## src/rtl/corr_coeff_loader.sv

```systemverilog
// rtl/corr_coeff_loader.sv - packs 9-bit coefficient samples into 36-bit words and writes them to a bank
module corr_coeff_loader #(
    parameter int DW    = 9,
    parameter int LANES = 4,
    parameter int SEQ_W = 6,
    parameter int SEL_W = 2
) (
    input  logic                   clk_i,
    input  logic                   rst_n_i,
    input  logic                   load_start_i,
    input  logic [SEL_W-1:0]       load_bank_i,
    input  logic [SEQ_W:0]         load_len_i,
    input  logic                   load_abort_i,
    input  logic [DW-1:0]          in_data_i,
    input  logic                   in_valid_i,
    output logic                   in_ready_o,
    output logic [SEL_W+SEQ_W-1:0] coeff_index_o,
    output logic [DW*LANES-1:0]    coeff_value_o,
    output logic                   coeff_write_o,
    output logic                   busy_o,
    output logic                   done_o
);

    localparam int LW = (LANES > 1) ? $clog2(LANES) : 1;

    typedef enum logic [1:0] {IDLE, FILL, DONE} state_t;

    state_t                  state_q;
    logic [SEL_W-1:0]        bank_q;
    logic [SEQ_W-1:0]        last_q;
    logic [SEQ_W-1:0]        word_q;
    logic [SEQ_W-1:0]        word_d;
    logic [LW-1:0]           lane_q;
    logic [LW-1:0]           lane_d;
    logic [DW*(LANES-1)-1:0] pack_q;
    logic                    accept;
    logic                    lane_full;

    assign accept    = in_valid_i & in_ready_o;
    assign lane_full = (lane_q == LW'(LANES - 1));
    assign word_d    = word_q + 1'b1;
    assign lane_d    = lane_q + 1'b1;

    // A length of 0 and of 64 both reduce to last word 63 in the low SEQ_W bits.
    always_ff @(posedge clk_i or negedge rst_n_i) begin
        if (!rst_n_i) begin
            state_q       <= IDLE;
            bank_q        <= '0;
            last_q        <= '0;
            word_q        <= '0;
            lane_q        <= '0;
            pack_q        <= '0;
            in_ready_o    <= 1'b0;
            coeff_index_o <= '0;
            coeff_value_o <= '0;
            coeff_write_o <= 1'b0;
            busy_o        <= 1'b0;
            done_o        <= 1'b0;
        end else begin
            coeff_write_o <= 1'b0;
            done_o        <= 1'b0;
            if (load_abort_i) begin
                state_q    <= IDLE;
                lane_q     <= '0;
                in_ready_o <= 1'b0;
                busy_o     <= 1'b0;
            end else begin
                case (state_q)
                    IDLE: begin
                        if (load_start_i) begin
                            state_q    <= FILL;
                            bank_q     <= load_bank_i;
                            last_q     <= load_len_i[SEQ_W-1:0] - 1'b1;
                            word_q     <= '0;
                            lane_q     <= '0;
                            in_ready_o <= 1'b1;
                            busy_o     <= 1'b1;
                        end
                    end
                    FILL: begin
                        if (accept) begin
                            if (lane_full) begin
                                coeff_value_o <= {in_data_i, pack_q};
                                coeff_index_o <= {bank_q, word_q};
                                coeff_write_o <= 1'b1;
                                word_q        <= word_d;
                                lane_q        <= '0;
                                if (word_q == last_q) begin
                                    state_q    <= DONE;
                                    done_o     <= 1'b1;
                                    in_ready_o <= 1'b0;
                                end
                            end else begin
                                pack_q[lane_q*DW +: DW] <= in_data_i;
                                lane_q                  <= lane_d;
                            end
                        end
                    end
                    DONE: begin
                        state_q <= IDLE;
                        busy_o  <= 1'b0;
                    end
                    default: begin
                        state_q    <= IDLE;
                        in_ready_o <= 1'b0;
                        busy_o     <= 1'b0;
                    end
                endcase
            end
        end
    end

endmodule

```

## config.mk

```make
export PLATFORM = asap7
export DESIGN_NAME = corr_coeff_loader
export DESIGN_NICKNAME = d
export VERILOG_FILES = /design/src/rtl/corr_coeff_loader.sv
export SDC_FILE = /design/constraint.sdc
export NUM_CORES = 1
export LEC_CHECK = 0
export ABC_AREA = 1
export BUFFER_PORTS_ARGS = -buffer_cell BUFx2_ASAP7_75t_R
export CORE_UTILIZATION = 45
export CORNER = TC
export DETAILED_ROUTE_END_ITERATION = 10
export PLACE_DENSITY_LB_ADDON = 0.08
export SLEW_MARGIN = 20
export SYNTH_ARGS = -nofsm -noshare
export SYNTH_HDL_FRONTEND = slang
export SYNTH_SLANG_ARGS = --single-unit
```

## constraint.sdc

```tcl
# times in ps, capacitances in fF
create_clock -name clk_i -period 313 [get_ports clk_i]
set_clock_uncertainty 5 [all_clocks]
set_input_delay 46.95 -clock clk_i [delete_from_list [all_inputs] [get_ports clk_i]]
set_output_delay 46.95 -clock clk_i [all_outputs]
set_load 0.5 [all_outputs]
```

After elaboration in Yosys (flattened, before gate mapping). Cells that the tools add are included. Widths: inputs -> output; s select.

Add/subtract/negate cells: 4. $mul: 1. Eq/ne operators: 13. Shift operators: 2. Mux-type cells: 33. Bitwise gates (word level): 3. Reduce and logical (&&, ||, !) cells: 11.

Operator list (count): $neg 6->34 (1); $shift 9x34->27 const A (1); $shiftx 9x34->27 (1); $bwmux 27 (1); $mux 2 (9); $mux 6 (3); $mux 1 (15); $ne 3x3->1 const B (4); $pmux 6 s2 (1); $reduce_and 4->1 (3); $ne 2x2->1 const B (5); $reduce_and 5->1 (2); $pmux 2 s2 (2); $add 6x1->6 const B (1); $eq 6x6->1 (1); $mul 2x4->6 const B (1); $reduce_and 3->1 (2); $sub 6x1->6 const B (1); $eq 2x2->1 const B (2); $pmux 1 s3 (1); $reduce_bool 3->1 (1); $add 2x1->2 const B (1); $eq 2x1->1 const B (1); $logic_not 2->1 (1); 5 further kinds (6).

Register bits after elaboration: 93. Input bits: 23. Output and inout port bits: 48. Word-level logic and storage cells: 79.

Logic depth before layout (Yosys ltp). Gate-level depths: netlist (run 1).

Word-level depth: 6. Gate-level depth with buffers: 8. Gate-level depth less buffers: 8.

Worst setup path after synthesis (run 1). OpenSTA, ideal clock, no wires.

Path kind: reg2reg. Start point: register lane_q[1]. End point: register coeff_index_o[5]. Setup time: 18.8 ps. Data arrival time: 222.4 ps. Required time: 289.2 ps. Slack: 66.8 ps. Cell stages (with the launch flop): 7. Path buffers: 2. Clock period less this slack: 246.2 ps. Path through: DFFASRHQNx1 > NOR2x1 > AND3x4 > BUFx12f > BUFx12f > NAND2x1 > OA21x2.

Longest elaborated chain between the ends: 2.

RTL lines: start: declaration (RTL line 33) `logic [LW-1:0] lane_q;`; start signal: assignment (RTL line 95) `lane_q <= lane_d;`; $eq 2x2->1 (RTL line 40) `assign lane_full = (lane_q == LW'(LANES - 1));`; $reduce_and 4->1 (no source line); end signal: assignment (RTL line 84) `coeff_index_o <= {bank_q, word_q};`; end: declaration (RTL line 17) `output logic [SEL_W+SEQ_W-1:0] coeff_index_o,`.

Every way passes these cells. A chain may end at the register's enable or synchronous reset.

Worst setup path after layout (run 1).
Start point: register state_q[1]. End point: register coeff_value_o[19].

Longest elaborated chain between the ends: 2.

RTL lines: start: declaration (RTL line 28) `state_t state_q;`; start signal: assignment (RTL line 47) `state_q <= IDLE;`; start signal: assignment (RTL line 63) `state_q <= IDLE;`; start signal: assignment (RTL line 71) `state_q <= FILL;`; $eq 2x1->1 (RTL line 68) `case (state_q)`; $reduce_and 4->1 (no source line); end signal: assignment (RTL line 83) `coeff_value_o <= {in_data_i, pack_q};`; end: declaration (RTL line 18) `output logic [DW*LANES-1:0] coeff_value_o,`.

Every way passes these cells.

==> results of run 1 <==
-- stage by stage --
step | setup WS (ps) | std cells | util, % | instance area (µm²) | total power (µW)
4_1_cts | 30.3 | 686 | 54.5 | 77.3 | 606
3_3_place_gp | 39.9 | 662 | 52.8 | 74.8 | 392
6_report | 29.2 | 691 | 54.8 | 77.7 | 602
3_5_place_dp | 39.4 | 662 | 52.8 | 74.8 | 392
2_1_floorplan | 66.8 | 512 | - | 68.7 | 372
5_1_grt | 20.3 | 691 | 54.8 | 77.7 | 623
-- cell type report --
cell class	instances	share of cell area [%]
repair buffers	92	9.20
flip-flops and latches	93	45.4
well taps	88	3.30
clock buffers	13	2.12
tie cells	93	5.24
multi-input cells	230	29.9
clock inverters	2	0.225
inverters	80	4.65
-- flip-flops by register name (all words and copies together) (netlist names) --
register       count
word_q             6
state_q            2
coeff_write_o      1
done_o             1
in_ready_o         1
coeff_index_o      8
last_q             6
lane_q             2
bank_q             2
coeff_value_o     36
busy_o             1
pack_q            27
-- logic make-up (layout without fill, tap and decap cells) --
logic type | Yosys count | count (layout) | synth area share [%]
simple gates | 119 | 119 | 17.6
buf+inv | 96 | 187 | 9.54
compound gates | 100 | 100 | 15.5
other cells | 1 | 93 | 0.0676
flops | 93 | 93 | 54.5
xor+xnor | 11 | 11 | 2.73
-- Yosys cell counts --
| cell | count | area (µm²) |
|---|---|---|
| OR3x1_ASAP7_75t_R | 1 | 0.0875 |
| XOR2x2_ASAP7_75t_R | 5 | 0.802 |
| DFFASRHQNx1_ASAP7_75t_R | 93 | 35.3 |
| OAI21x1_ASAP7_75t_R | 7 | 0.816 |
| INVx4_ASAP7_75t_R | 2 | 0.175 |
| NOR2x1_ASAP7_75t_R | 53 | 4.64 |
| NOR3x1_ASAP7_75t_R | 1 | 0.160 |
| BUFx3_ASAP7_75t_R | 5 | 0.437 |
| AO21x1_ASAP7_75t_R | 24 | 2.10 |
| INVx2_ASAP7_75t_R | 2 | 0.117 |
| AND2x2_ASAP7_75t_R | 3 | 0.262 |
| AND3x1_ASAP7_75t_R | 6 | 0.525 |
| AND3x4_ASAP7_75t_R | 2 | 0.408 |
| AND2x4_ASAP7_75t_R | 1 | 0.146 |
| TIEHIx1_ASAP7_75t_R | 1 | 0.0437 |
| OA21x2_ASAP7_75t_R | 40 | 4.08 |
| AO21x2_ASAP7_75t_R | 23 | 2.35 |
| NAND2x1_ASAP7_75t_R | 42 | 3.67 |
| BUFx12f_ASAP7_75t_R | 5 | 1.31 |
| NAND3x1_ASAP7_75t_R | 3 | 0.481 |
| BUFx6f_ASAP7_75t_R | 5 | 0.729 |
| BUFx2_ASAP7_75t_R | 1 | 0.0729 |
| NOR2x2_ASAP7_75t_R | 2 | 0.292 |
| INVx1_ASAP7_75t_R | 76 | 3.32 |
| NAND2x2_ASAP7_75t_R | 5 | 0.729 |
| AOI21x1_ASAP7_75t_R | 6 | 0.700 |
| XNOR2x2_ASAP7_75t_R | 6 | 0.962 |
-- final timing paths --
kind,to,slack [ps],cells past startpoint
worst max-delay path,coeff_value_o[19]$_DFFE_PN0P_,29,6
worst min-delay path,last_q[0]$_DFFE_PN0P_,5,3
worst max register to register,coeff_value_o[19]$_DFFE_PN0P_,29,6
worst min register to register,in_ready_o$_DFFE_PN0P_,60,1
max in group asynchronous,coeff_value_o[0]$_DFFE_PN0P_,176,4
min in group asynchronous,coeff_value_o[32]$_DFFE_PN0P_,16,3
-- per-layer routing --
layer | wire length, µm | vias up | share of wire [%] | GRT usage (%)
M7 | 0 | - | 0 | 0
M6 | 0 | 0 | 0 | 0
M5 | 41 | 0 | 3.9 | 2.84
M4 | 71 | 51 | 6.7 | 2.02
M3 | 506 | 171 | 48 | 13.6
M2 | 442 | 2277 | 42 | 16.3
M1 | - | 1543 | - | -
-- power by group through the flow --
stage | clock (µW) | combinational (µW) | sequential, µW
2_1_floorplan | 0 | 69.2 | 303
3_3_place_gp | 0 | 87.4 | 304
3_5_place_dp | 0 | 88.0 | 304
4_1_cts | 220 | 90.6 | 296
5_1_grt | 230 | 96.5 | 297
6_report | 215 | 91.2 | 295
-- critical path, stage by stage (launching register included) --
cell and delay (ps):
DFFASRHQNx1_ASAP7_75t_R 75, NAND2x2_ASAP7_75t_R 36, INVx4_ASAP7_75t_R 17, AND3x4_ASAP7_75t_R 49
BUFx6f_ASAP7_75t_R 39, NAND2x1_ASAP7_75t_R 16, OA21x2_ASAP7_75t_R 23
-- repair_timing --
| item | 4_1_cts | 5_1_grt |
|---|---|---|
| hold buffers | 9 | 5 |
| hold endpoints to repair | 46 | 15 |
| setup buffers | 0 | 0 |
| setup endpoints to repair | 0 | 0 |
==> metrics.sh, run 1 <==
RESULT_OF_THE_RUN='finished clean'
AREAGROWTHSYNTHTOFINISH_PCT=20.1
FINAL_LAYOUT_SIZE_SUFFIX_GT1_SHARE_PCT=32.8
CLKTRANSATPATHREGS_PS=27
CELLINTERNALPOWER_uW=425
SYNTHESIS.AREA_PER_INSTANCE_UM2=0.154
DETAIL_ROUTE.FIRST_PASS.ITERATIONS=4
INITIAL_CORE_UTILIZATION_PCT=45.6
MAX-CAP-VIOLATIONS=0
SHARE_OF_SYNTHESIZED_AREA_OCCUPIED_BY_FLIP_FLOPS_AND_LATCHES_PCT=54.5
TRITONCTS='built'
FINAL_MAX_SLEW_VIOL_COUNT=0
YS_FF_LATCH=93
HOLDCRITPATHCLASS='input port to flip-flop'
POWER.COMBINATIONAL.FRACTION_PCT=15.2
CTS-RESIZED-GATES=0
PERIOD_NEEDED_PS=284
VIA_COUNT=4042
GRT_PASS1_VIAS=3784
DIE-HEIGHT_UM=14.0
TIMING.FINAL.CRIT_SHARE_PCT=90.7
SETUP.WORST_PATH.CLASS='flip-flop to flip-flop'
WORSTSKEWPAIRLATENCY_PS=65
PLACEMENT.IO_BUFFERS=69
HOLDCRITSTARTPOINT='load_len_i[0]'
HIGHEST_COUNT_CELLS_IN_THE_LAYOUT_IGNORING_FILL_AND_TAPS='93 x DFFASRHQNx1_ASAP7_75t_R, 93 x TIEHIx1_ASAP7_75t_R, 82 x BUFx2_ASAP7_75t_R, 76 x INVx1_ASAP7_75t_R, 53 x NOR2x1_ASAP7_75t_R'
CTSHTREEMAXLEVEL=3
GRT_FIRST_PASS_WIRELENGTH_UM=1770
RELSLEWSLACK_PCT=62.2
ROUTE.DETAILED.DRC=0
STD_CELL_ROWS=44
FINAL_HOLD_VIOL_COUNT=0
CORE_AREA_UM2=142
CELL_COUNT_AFTER_SYNTHESIS=420
SETUP_VIOL_COUNT_FINAL=0
REGAREA_UM2=35.3
COUNT_OF_ANTENNA_DIODES_IN_THE_LAYOUT=0
CRIT_REQUIRED_PS=356
DIEAREA_UM2=196
REGTOREGSTARTPOINT='state_q[1]$_DFFE_PN0P_'
DP_WIRELENGTH_UM=761
POWER_FRAC_SEQ_PCT=49.1
STARTPOINT_TYPE_OF_THE_WORST_SETUP_PATH='flip-flop'
OVERFLOW=0
WORST_SETUP_PATH_STARTPOINT='state_q[1]$_DFFE_PN0P_'
SYNTH_CELL_TYPE_COUNT=27
SYNTHESIS.AREA_UM2=64.7
NNETSFINAL=622
DETAILEDROUTE.FIRSTITERATIONVIOLATIONS=67
MULTIINPUTGATEAREA_UM2=23.2
VDD_DROP_MAX_V=0.00247
SYNTH.YOSYS.WARNINGS=1
LARGEST_NET_DEGREE_AT_THE_START_OF_GLOBAL_ROUTING=37
TIMING.CRITICAL_PATH.FANOUT_MAX=23
DIE_WIDTH_UM=14.0
FRACTION_OF_POWER_SPENT_SWITCHING_NETS_PCT=29.4
POWER_SWITCHING_uW=177
GP_CONGESTION=0.531
MAX_SLEW.WORST_PIN.SLEW_PS=121
NUMBER_OF_SINKS_ON_THE_CLOCK_NET=93
P_CLK_SHARE_PCT=35.7
BOUNDARYPINS=71
ROUTED_VIA_DENSITY=5.85
CLOCK_ROOT_BUFFER='BUFx4_ASAP7_75t_R'
WL_PER_CELL_UM=1.53
FILLERS=780
ENDPOINT_ARRIVAL_TIME_ON_THE_CRITICAL_PATH_PS=327
ROUTED_WIRELENGTH_UM=1060
WORST_SETUP_PATH_END_KIND='flip-flop'
PWR_DENSITY_nW_PER_UM2=7740
HOLD_SLACK_PS=5.00
CTS.PATH.MAX_BUFFERS=2
MAXCLOCKFREQUENCY_MHz=3520
GRT.TOTAL_USAGE_PCT=7.05
POSTROUTEANTENNANETS=0
P_LEAK_uW=0.0601
RSZ_0062_RAISED_AFTER_GLOBAL_ROUTING='false'
FIN_TNS_SETUP_PS=0
CTS_BUFS_INSERTED=9
No activity file was read; power rests on OpenSTA's default activity.
==> inputs of run 2 (changes only) <==
--- a/config.mk
+++ b/config.mk
@@ -11,6 +11,7 @@
 export CORNER = TC
 export DETAILED_ROUTE_END_ITERATION = 10
 export PLACE_DENSITY_LB_ADDON = 0.08
+export RECOVER_POWER = 25
 export SLEW_MARGIN = 20
 export SYNTH_ARGS = -nofsm -noshare
 export SYNTH_HDL_FRONTEND = slang
==> run 2 against run 1 <==
Compared with the run above: sequential cell count is the same; clock-buffer cell count is the same; hold slack is essentially flat; clock power is essentially flat; core utilization shrank 0.062 points; critical path depth is the same; critical endpoint unchanged; largest cell class unchanged.
==> metrics.sh, run 2 (same netlist as run 1, synthesis figures left out) <==
SETUP.WORST_PATH.CLASS='flip-flop to flip-flop'
RELSLEWSLACK_PCT=48.3  # -14 points
WORST_SETUP_PATH_END_KIND='flip-flop'
CTS.PATH.MAX_BUFFERS=2  # unchanged
DETAILEDROUTE.FIRSTITERATIONVIOLATIONS=67  # unchanged
CPMAXSTAGEDELAYCELL='DFFASRHQNx1_ASAP7_75t_R'
RESULT_OF_THE_RUN='finished clean'
M2WIRELENGTH_UM=442  # unchanged
P_LEAK_uW=0.0599  # -0.28%
DP.CELLS=662  # unchanged
DETAIL_ROUTE.FIRST_PASS.ITERATIONS=4  # unchanged
VDD_DROP_MAX_V=0.00247  # about the same
DIE_WIDTH_UM=14.0  # unchanged
PLACEMENT.IO_BUFFERS=69  # unchanged
POWER.COMBINATIONAL.FRACTION_PCT=15.1  # about the same
P_CLK_SHARE_PCT=35.8  # about the same
M4WIRELENGTH_UM=71  # unchanged
M3WIRELENGTH_UM=506  # unchanged
FINAL_HOLD_VIOL_COUNT=0  # unchanged
TIMING.CRITICAL_PATH.FANOUT_MAX=23  # unchanged
TIMING.FINAL.CRIT_SHARE_PCT=90.7  # about the same
CTS.REPAIR_TIMING.SETUP_BUFFER_COUNT=0  # unchanged
TRITONCTS='built'
CLOCK_ROOT_BUFFER='BUFx4_ASAP7_75t_R'
BOUNDARYPINS=71  # unchanged
HOLDCRITPATHCLASS='input port to flip-flop'
CTS_BUFS_INSERTED=9  # unchanged
FINISH.CELL_COUNT_WITHOUT_FILLERS=691  # unchanged
OVERFLOW=0  # unchanged
POST_CTS_HOLD_BUFFER_COUNT=9  # unchanged
VIA_COUNT=4045  # +0.074%
HIGHEST_COUNT_CELLS_IN_THE_LAYOUT_IGNORING_FILL_AND_TAPS='93 x DFFASRHQNx1_ASAP7_75t_R, 93 x TIEHIx1_ASAP7_75t_R, 84 x BUFx2_ASAP7_75t_R, 76 x INVx1_ASAP7_75t_R, 53 x NOR2x1_ASAP7_75t_R'
STD_CELL_ROWS=44  # unchanged
WORSTSETUPPATHDEPTH=6  # unchanged
POWER_FRAC_SEQ_PCT=49.1  # about the same
STARTPOINT_TYPE_OF_THE_WORST_SETUP_PATH='flip-flop'
INITIAL_CORE_UTILIZATION_PCT=45.6  # unchanged
CTS-RESIZED-GATES=0  # unchanged
ROUTE.DETAILED.DRC=0  # unchanged
CLKTRANSATPATHREGS_PS=27  # about the same
FINAL_MAX_SLEW_VIOL_COUNT=0  # unchanged
CRIT_REQUIRED_PS=356  # about the same
FIN_UTIL_PCT=54.7  # -0.062 points
FRACTION_OF_POWER_SPENT_SWITCHING_NETS_PCT=29.4  # about the same
AREAGROWTHSYNTHTOFINISH_PCT=20.0
FINAL_LAYOUT_SIZE_SUFFIX_GT1_SHARE_PCT=32.8  # unchanged
GRT.TOTAL_USAGE_PCT=7.05  # unchanged
SLOWEST_DELAY_PS=75  # about the same
MAX_SLEW.WORST_PIN.SLEW_PS=166  # +44.7 ps
TIMING.CRITICAL_PATH.CELLS='NAND2x2, INVx4, AND3x4, BUFx6f, NAND2x1, OA21x2'
FILLERS=782  # +0.26%
COUNT_OF_ANTENNA_DIODES_IN_THE_LAYOUT=0  # unchanged
WORSTSKEWPAIRLATENCY_PS=65  # about the same
POWER_SWITCHING_uW=177  # about the same
RSZ_0062_RAISED_AFTER_GLOBAL_ROUTING='false'
LARGEST_NET_DEGREE_AT_THE_START_OF_GLOBAL_ROUTING=37  # unchanged
CORE_AREA_UM2=142  # unchanged
GP_CONGESTION=0.531  # unchanged
CP_TOP_FAMILY='simple AND/OR/NAND/NOR gates'
WL_PER_CELL_UM=1.54  # about the same
CP.BUFFERS_INVERTERS=2  # unchanged
LARGEST_REGISTER_FFS=36  # unchanged
MAXCLOCKFREQUENCY_MHz=3520  # about the same
PERIOD_NEEDED_PS=284  # -0.0156 ps
GRT_FIRST_PASS_WIRELENGTH_UM=1770  # unchanged
DIE-HEIGHT_UM=14.0  # unchanged
CELLINTERNALPOWER_uW=424  # about the same
ROUTED_WIRELENGTH_UM=1060  # about the same
CTSHTREEMAXLEVEL=3  # unchanged
MAX-CAP-VIOLATIONS=0  # unchanged
SETUP_VIOL_COUNT_FINAL=0  # unchanged
DP_WIRELENGTH_UM=761  # unchanged
TOP_REGS='coeff_value_o: 36 flops, pack_q: 27 flops, coeff_index_o: 8 flops'
REGAREA_UM2=35.3  # unchanged
NUMBER_OF_SINKS_ON_THE_CLOCK_NET=93  # unchanged
NNETSFINAL=622  # unchanged
RR_WORST_DEPTH=6  # unchanged
HOLD-PATH-CELL-COUNT=3  # unchanged
FIN_TNS_SETUP_PS=0  # unchanged
ENDPOINT_ARRIVAL_TIME_ON_THE_CRITICAL_PATH_PS=327  # about the same
MULTIINPUTGATEAREA_UM2=23.2  # unchanged
POSTROUTEANTENNANETS=0  # unchanged
PWR_DENSITY_nW_PER_UM2=7750  # about the same
ROUTED_VIA_DENSITY=5.85  # about the same
GRT_PASS1_VIAS=3784  # unchanged
REGISTERS.TOP_BY_FF_COUNT='coeff_value_o'
DIEAREA_UM2=196  # unchanged
[run 2: changes by cell type in the layout (fill, tap and decap cells not counted)]
cell,previous run,this run
BUFx2_ASAP7_75t_R,82,84
BUFx6f_ASAP7_75t_R,5,4
BUFx3_ASAP7_75t_R,5,4
[run 2: layout make-up]
cell class	count	share of cell area (%)
flip-flops and latches	93	45.4
multi-input cells	230	29.9
repair buffers	92	9.09
tie cells	93	5.24
inverters	80	4.66
well taps	88	3.31
clock buffers	13	2.12
clock inverters	2	0.225
[run 2: final timing paths]
path / from / to / slack, ps
worst max-delay path: state_q[1]$_DFFE_PN0P_ / coeff_value_o[19]$_DFFE_PN0P_ / 29
worst min-delay path: load_len_i[0] / last_q[0]$_DFFE_PN0P_ / 5
worst max register to register: state_q[1]$_DFFE_PN0P_ / coeff_value_o[19]$_DFFE_PN0P_ / 29
worst min register to register: in_ready_o$_DFFE_PN0P_ / in_ready_o$_DFFE_PN0P_ / 60
max in group asynchronous: rst_n_i / coeff_value_o[19]$_DFFE_PN0P_ / 128
min in group asynchronous: rst_n_i / coeff_value_o[32]$_DFFE_PN0P_ / 30
[run 2: power by group through the flow]
| stage | Sequential, µW | Clock, µW | Combinational, µW |
|---|---|---|---|
| 2_1_floorplan | 303 | 0 | 69.2 |
| 3_3_place_gp | 304 | 0 | 87.4 |
| 3_5_place_dp | 304 | 0 | 88.0 |
| 4_1_cts | 296 | 220 | 90.6 |
| 5_1_grt | 297 | 230 | 96.0 |
| 6_report | 295 | 215 | 90.8 |
[run 2: per-layer routing]
metal  track usage [%]  vias to the layer above  part of all wire (%)
M7                   0                        -                     0
M6                   0                        0                     0
M5                2.84                        0                   3.9
M4                2.02                       51                   6.7
M3                13.6                      171                    48
M2                16.3                     2280                    42
M1                   -                     1543                     -
[run 2: worst register-to-register path, stage by stage (launching register included)]
cell,delay (ps)
DFFASRHQNx1_ASAP7_75t_R,75
NAND2x2_ASAP7_75t_R,36
INVx4_ASAP7_75t_R,17
AND3x4_ASAP7_75t_R,49
BUFx6f_ASAP7_75t_R,41
NAND2x1_ASAP7_75t_R,20
OA21x2_ASAP7_75t_R,23
[run 2: through the flow]
step                total power [µW]  hold slack (ps)  worst slack, ps  area [µm²]
floorplan                        372             20.8             66.8        68.7
global placement                 392             60.6             39.9        74.8
detailed placement               392             60.3             39.4        74.8
CTS                              606            0.421             30.3        77.3
global route                     622             1.92             20.3        77.6
finish                           601             4.99             29.2        77.6
==> inputs of run 3 (changes only) <==
--- a/config.mk
+++ b/config.mk
@@ -10,8 +10,10 @@
 export CORE_UTILIZATION = 45
 export CORNER = TC
 export DETAILED_ROUTE_END_ITERATION = 10
+export GPL_TIMING_DRIVEN = 0
 export PLACE_DENSITY_LB_ADDON = 0.08
 export RECOVER_POWER = 25
+export REMOVE_ABC_BUFFERS = 1
 export SLEW_MARGIN = 20
 export SYNTH_ARGS = -nofsm -noshare
 export SYNTH_HDL_FRONTEND = slang
==> run 3 against run 2 <==
Compared with the run above: the run now ends with negative setup slack unresolved; final cell count is 0.43% lower; critical path type unchanged; largest power group unchanged; sequential power about the same; critical endpoint is now coeff_index_o[7]$_DFFE_PN0P_; cell area down 0.47%; maximum frequency fell by 11%.
==> metrics.sh, run 3 (same netlist as run 1, synthesis figures left out) <==
RESULT_OF_THE_RUN='finished with violations'
VIOLATIONS='negative setup slack'
CLKTRANSATPATHREGS_PS=27  # about the same
PRE_CTS_WS_PS=-9.52  # -48.9 ps
PWR_DENSITY_nW_PER_UM2=7680  # -0.90%
OVERFLOW=0  # unchanged
POWER_SWITCHING_uW=177  # +0.17%
ROUTED_WIRELENGTH_UM=1080  # +1.8%
ROUTED_VIA_DENSITY=5.80  # -1.0%
DIE_WIDTH_UM=14.0  # unchanged
DETAILEDROUTE.FIRSTITERATIONVIOLATIONS=71  # +6.0%
WORST_SETUP_PATH_END_KIND='flip-flop'
CTS.REPAIR_TIMING.SETUP_BUFFER_COUNT=0  # unchanged
ROUTE.DETAILED.DRC=0  # unchanged
CORE_AREA_UM2=142  # unchanged
DP_WIRELENGTH_UM=703  # -7.7%
TIMING.CRITICAL_PATH.CELLS='NOR2x1, AND3x4, NAND2x1, OA21x2'
FINAL_MAX_SLEW_VIOL_COUNT=0  # unchanged
LARGEST_NET_DEGREE_AT_THE_START_OF_GLOBAL_ROUTING=47  # +27%
GRT_PASS1_VIAS=3878  # +2.5%
AREAGROWTHSYNTHTOFINISH_PCT=19.4
GRT.TOTAL_USAGE_PCT=7.29  # +0.24 points
CTS_BUFS_INSERTED=9  # unchanged
PERIOD_NEEDED_PS=320  # +36.1 ps
SLOWEST_DELAY_PS=89  # +14 ps
FIN_TNS_SETUP_PS=-50.0  # -50.0 ps
CRIT_REQUIRED_PS=357  # about the same
CLOCK_ROOT_BUFFER='BUFx4_ASAP7_75t_R'
M4WIRELENGTH_UM=67  # -5.6%
TIMING.CRITICAL_PATH.FANOUT_MAX=46  # +100%
POWER_FRAC_SEQ_PCT=50.0  # +0.9 points
REGISTERS.TOP_BY_FF_COUNT='coeff_value_o'
FRACTION_OF_POWER_SPENT_SWITCHING_NETS_PCT=29.8  # +0.46 points
M2WIRELENGTH_UM=440  # -0.45%
FIN_WS_PS=-6.90  # -36.1 ps
SETUP_VIOL_COUNT_FINAL=11  # +11
WORST_SETUP_PATH_STARTPOINT='lane_q[1]$_DFFE_PN0P_'
FINAL_HOLD_VIOL_COUNT=0  # unchanged
ENDPOINT_ARRIVAL_TIME_ON_THE_CRITICAL_PATH_PS=364  # +37 ps
VIA_COUNT=3987  # -1.4%
POSTROUTEANTENNANETS=0  # unchanged
TRITONCTS='built'
RELSLEWSLACK_PCT=43.6  # -4.7 points
P_CLK_SHARE_PCT=34.9  # -0.9 points
REG2REG_TO='coeff_index_o[7]$_DFFE_PN0P_'
WORSTSKEWPAIRLATENCY_PS=65  # about the same
FINAL_LAYOUT_SIZE_SUFFIX_GT1_SHARE_PCT=32.5  # -0.34 points
M3WIRELENGTH_UM=528  # +4.3%
RR_WORST_DEPTH=4  # -2
SETUP.WORST_PATH.CLASS='flip-flop to flip-flop'
COUNT_OF_ANTENNA_DIODES_IN_THE_LAYOUT=0  # unchanged
STD_CELL_ROWS=44  # unchanged
NNETSFINAL=618  # -0.64%
REGTOREGSTARTPOINT='lane_q[1]$_DFFE_PN0P_'
GP_CONGESTION=0.504  # -5.2%
FINAL_AREA_UM2=77.2  # -0.47%
PLACEMENT.IO_BUFFERS=69  # unchanged
OVERALL_POWER_uW=593  # -1.4%
DETAIL_ROUTE.FIRST_PASS.ITERATIONS=2  # -2
GRT_FIRST_PASS_WIRELENGTH_UM=1820  # +2.5%
LARGEST_REGISTER_FFS=36  # unchanged
DIEAREA_UM2=196  # unchanged
RSZ_0062_RAISED_AFTER_GLOBAL_ROUTING='false'
STARTPOINT_TYPE_OF_THE_WORST_SETUP_PATH='flip-flop'
MAX-CAP-VIOLATIONS=0  # unchanged
RRSETUPSLACK_PS=-7  # -36 ps
MAX_SLEW.WORST_PIN.SLEW_PS=181  # +15.0 ps
POWER.COMBINATIONAL.FRACTION_PCT=15.2  # about the same
CTSHTREEMAXLEVEL=3  # unchanged
HIGHEST_COUNT_CELLS_IN_THE_LAYOUT_IGNORING_FILL_AND_TAPS='93 x DFFASRHQNx1_ASAP7_75t_R, 93 x TIEHIx1_ASAP7_75t_R, 89 x BUFx2_ASAP7_75t_R, 76 x INVx1_ASAP7_75t_R, 53 x NOR2x1_ASAP7_75t_R'
WL_PER_CELL_UM=1.57  # +2.2%
VDD_DROP_MAX_V=0.00292  # +18%
MAXCLOCKFREQUENCY_MHz=3130  # -11%
CELLINTERNALPOWER_uW=416  # -2.0%
DIE-HEIGHT_UM=14.0  # unchanged
INITIAL_CORE_UTILIZATION_PCT=45.6  # unchanged
TIMING.FINAL.CRIT_SHARE_PCT=102  # +12 points
TOP_REGS='coeff_value_o: 36 flops, pack_q: 27 flops, coeff_index_o: 8 flops'
CPMAXSTAGEDELAYCELL='DFFASRHQNx1_ASAP7_75t_R'
P_LEAK_uW=0.0584  # -2.6%
BOUNDARYPINS=71  # unchanged
CTS.PATH.MAX_BUFFERS=2  # unchanged
PLACEMENT.CELL_AREA_UM2=74.7  # -0.16%
NUMBER_OF_SINKS_ON_THE_CLOCK_NET=93  # unchanged
WORST_SETUP_PATH_ENDPOINT='coeff_index_o[7]$_DFFE_PN0P_'
HOLDCRITPATHCLASS='input port to flip-flop'
-- run 3: cell count changes in the layout (fill, tap and decap cells not counted), sizes merged --
cell / delta
BUF: -4
AND3: +1
-- run 3: power by group through the flow --
stage | sequential [µW] | combinational (µW) | clock, µW
after global routing | 297 | 95.6 | 221
after detailed placement | 305 | 89.0 | 0
after floorplan | 304 | 66.2 | 0
after CTS | 296 | 92.5 | 210
after global placement | 305 | 84.0 | 0
final | 296 | 90.0 | 207
-- run 3: final cells by class --
class                   instances  area (µm²)
tie cells                      93        4.07
well taps                      88        2.57
clock buffers                  14        1.55
repair buffers                 87        6.59
multi-input cells             231        23.4
flip-flops and latches         93        35.3
clock inverters                 2       0.175
inverters                      80        3.62
fillers                       804        64.5
-- run 3: how the worst min path moves through the flow --
stage / depth (start not counted) / slack [ps] / startpoint / to
floorplan: 0 / 21 / rst_n_i / bank_q[0]$_DFFE_PN0P_
global route: 3 / 5 / load_bank_i[1] / bank_q[1]$_DFFE_PN0P_
global placement: 2 / 60 / load_len_i[0] / last_q[0]$_DFFE_PN0P_
detailed placement: 2 / 58 / rst_n_i / coeff_write_o$_DFF_PN0_
finish: 3 / 10 / load_bank_i[0] / bank_q[0]$_DFFE_PN0P_
CTS: 3 / 1 / load_len_i[0] / last_q[0]$_DFFE_PN0P_
-- run 3: metrics by stage --
stage	hold slack [ps]	instances	util, %
3_3_place_gp	60.2	653	52.0
6_report	9.58	688	54.5
3_5_place_dp	57.7	656	52.7
4_1_cts	1.34	687	54.8
2_1_floorplan	20.8	496	-
5_1_grt	4.58	688	54.5
-- run 3: timing repair --
action | CTS | global route
hold endpoints to repair | 61 | 1
endpoints found under the setup margin | 47 | 0
hold buffers | 14 | 1
gates resized for setup | 1 | 0
-- run 3: layer usage --
layer	global-route usage, %	vias to the layer above	part of all wire (%)
M2	16.0	2243	41
M7	0	-	0
M4	2.27	47	6.2
M5	3.07	0	4.1
M1	-	1538	-
M3	14.5	159	49
M6	0	0	0
-- run 3: critical path, delay by kind of cell (launching register included) --
kind            cells  cell delay, ps
compound gates      1              26
flops               1              89
simple gates        3             145
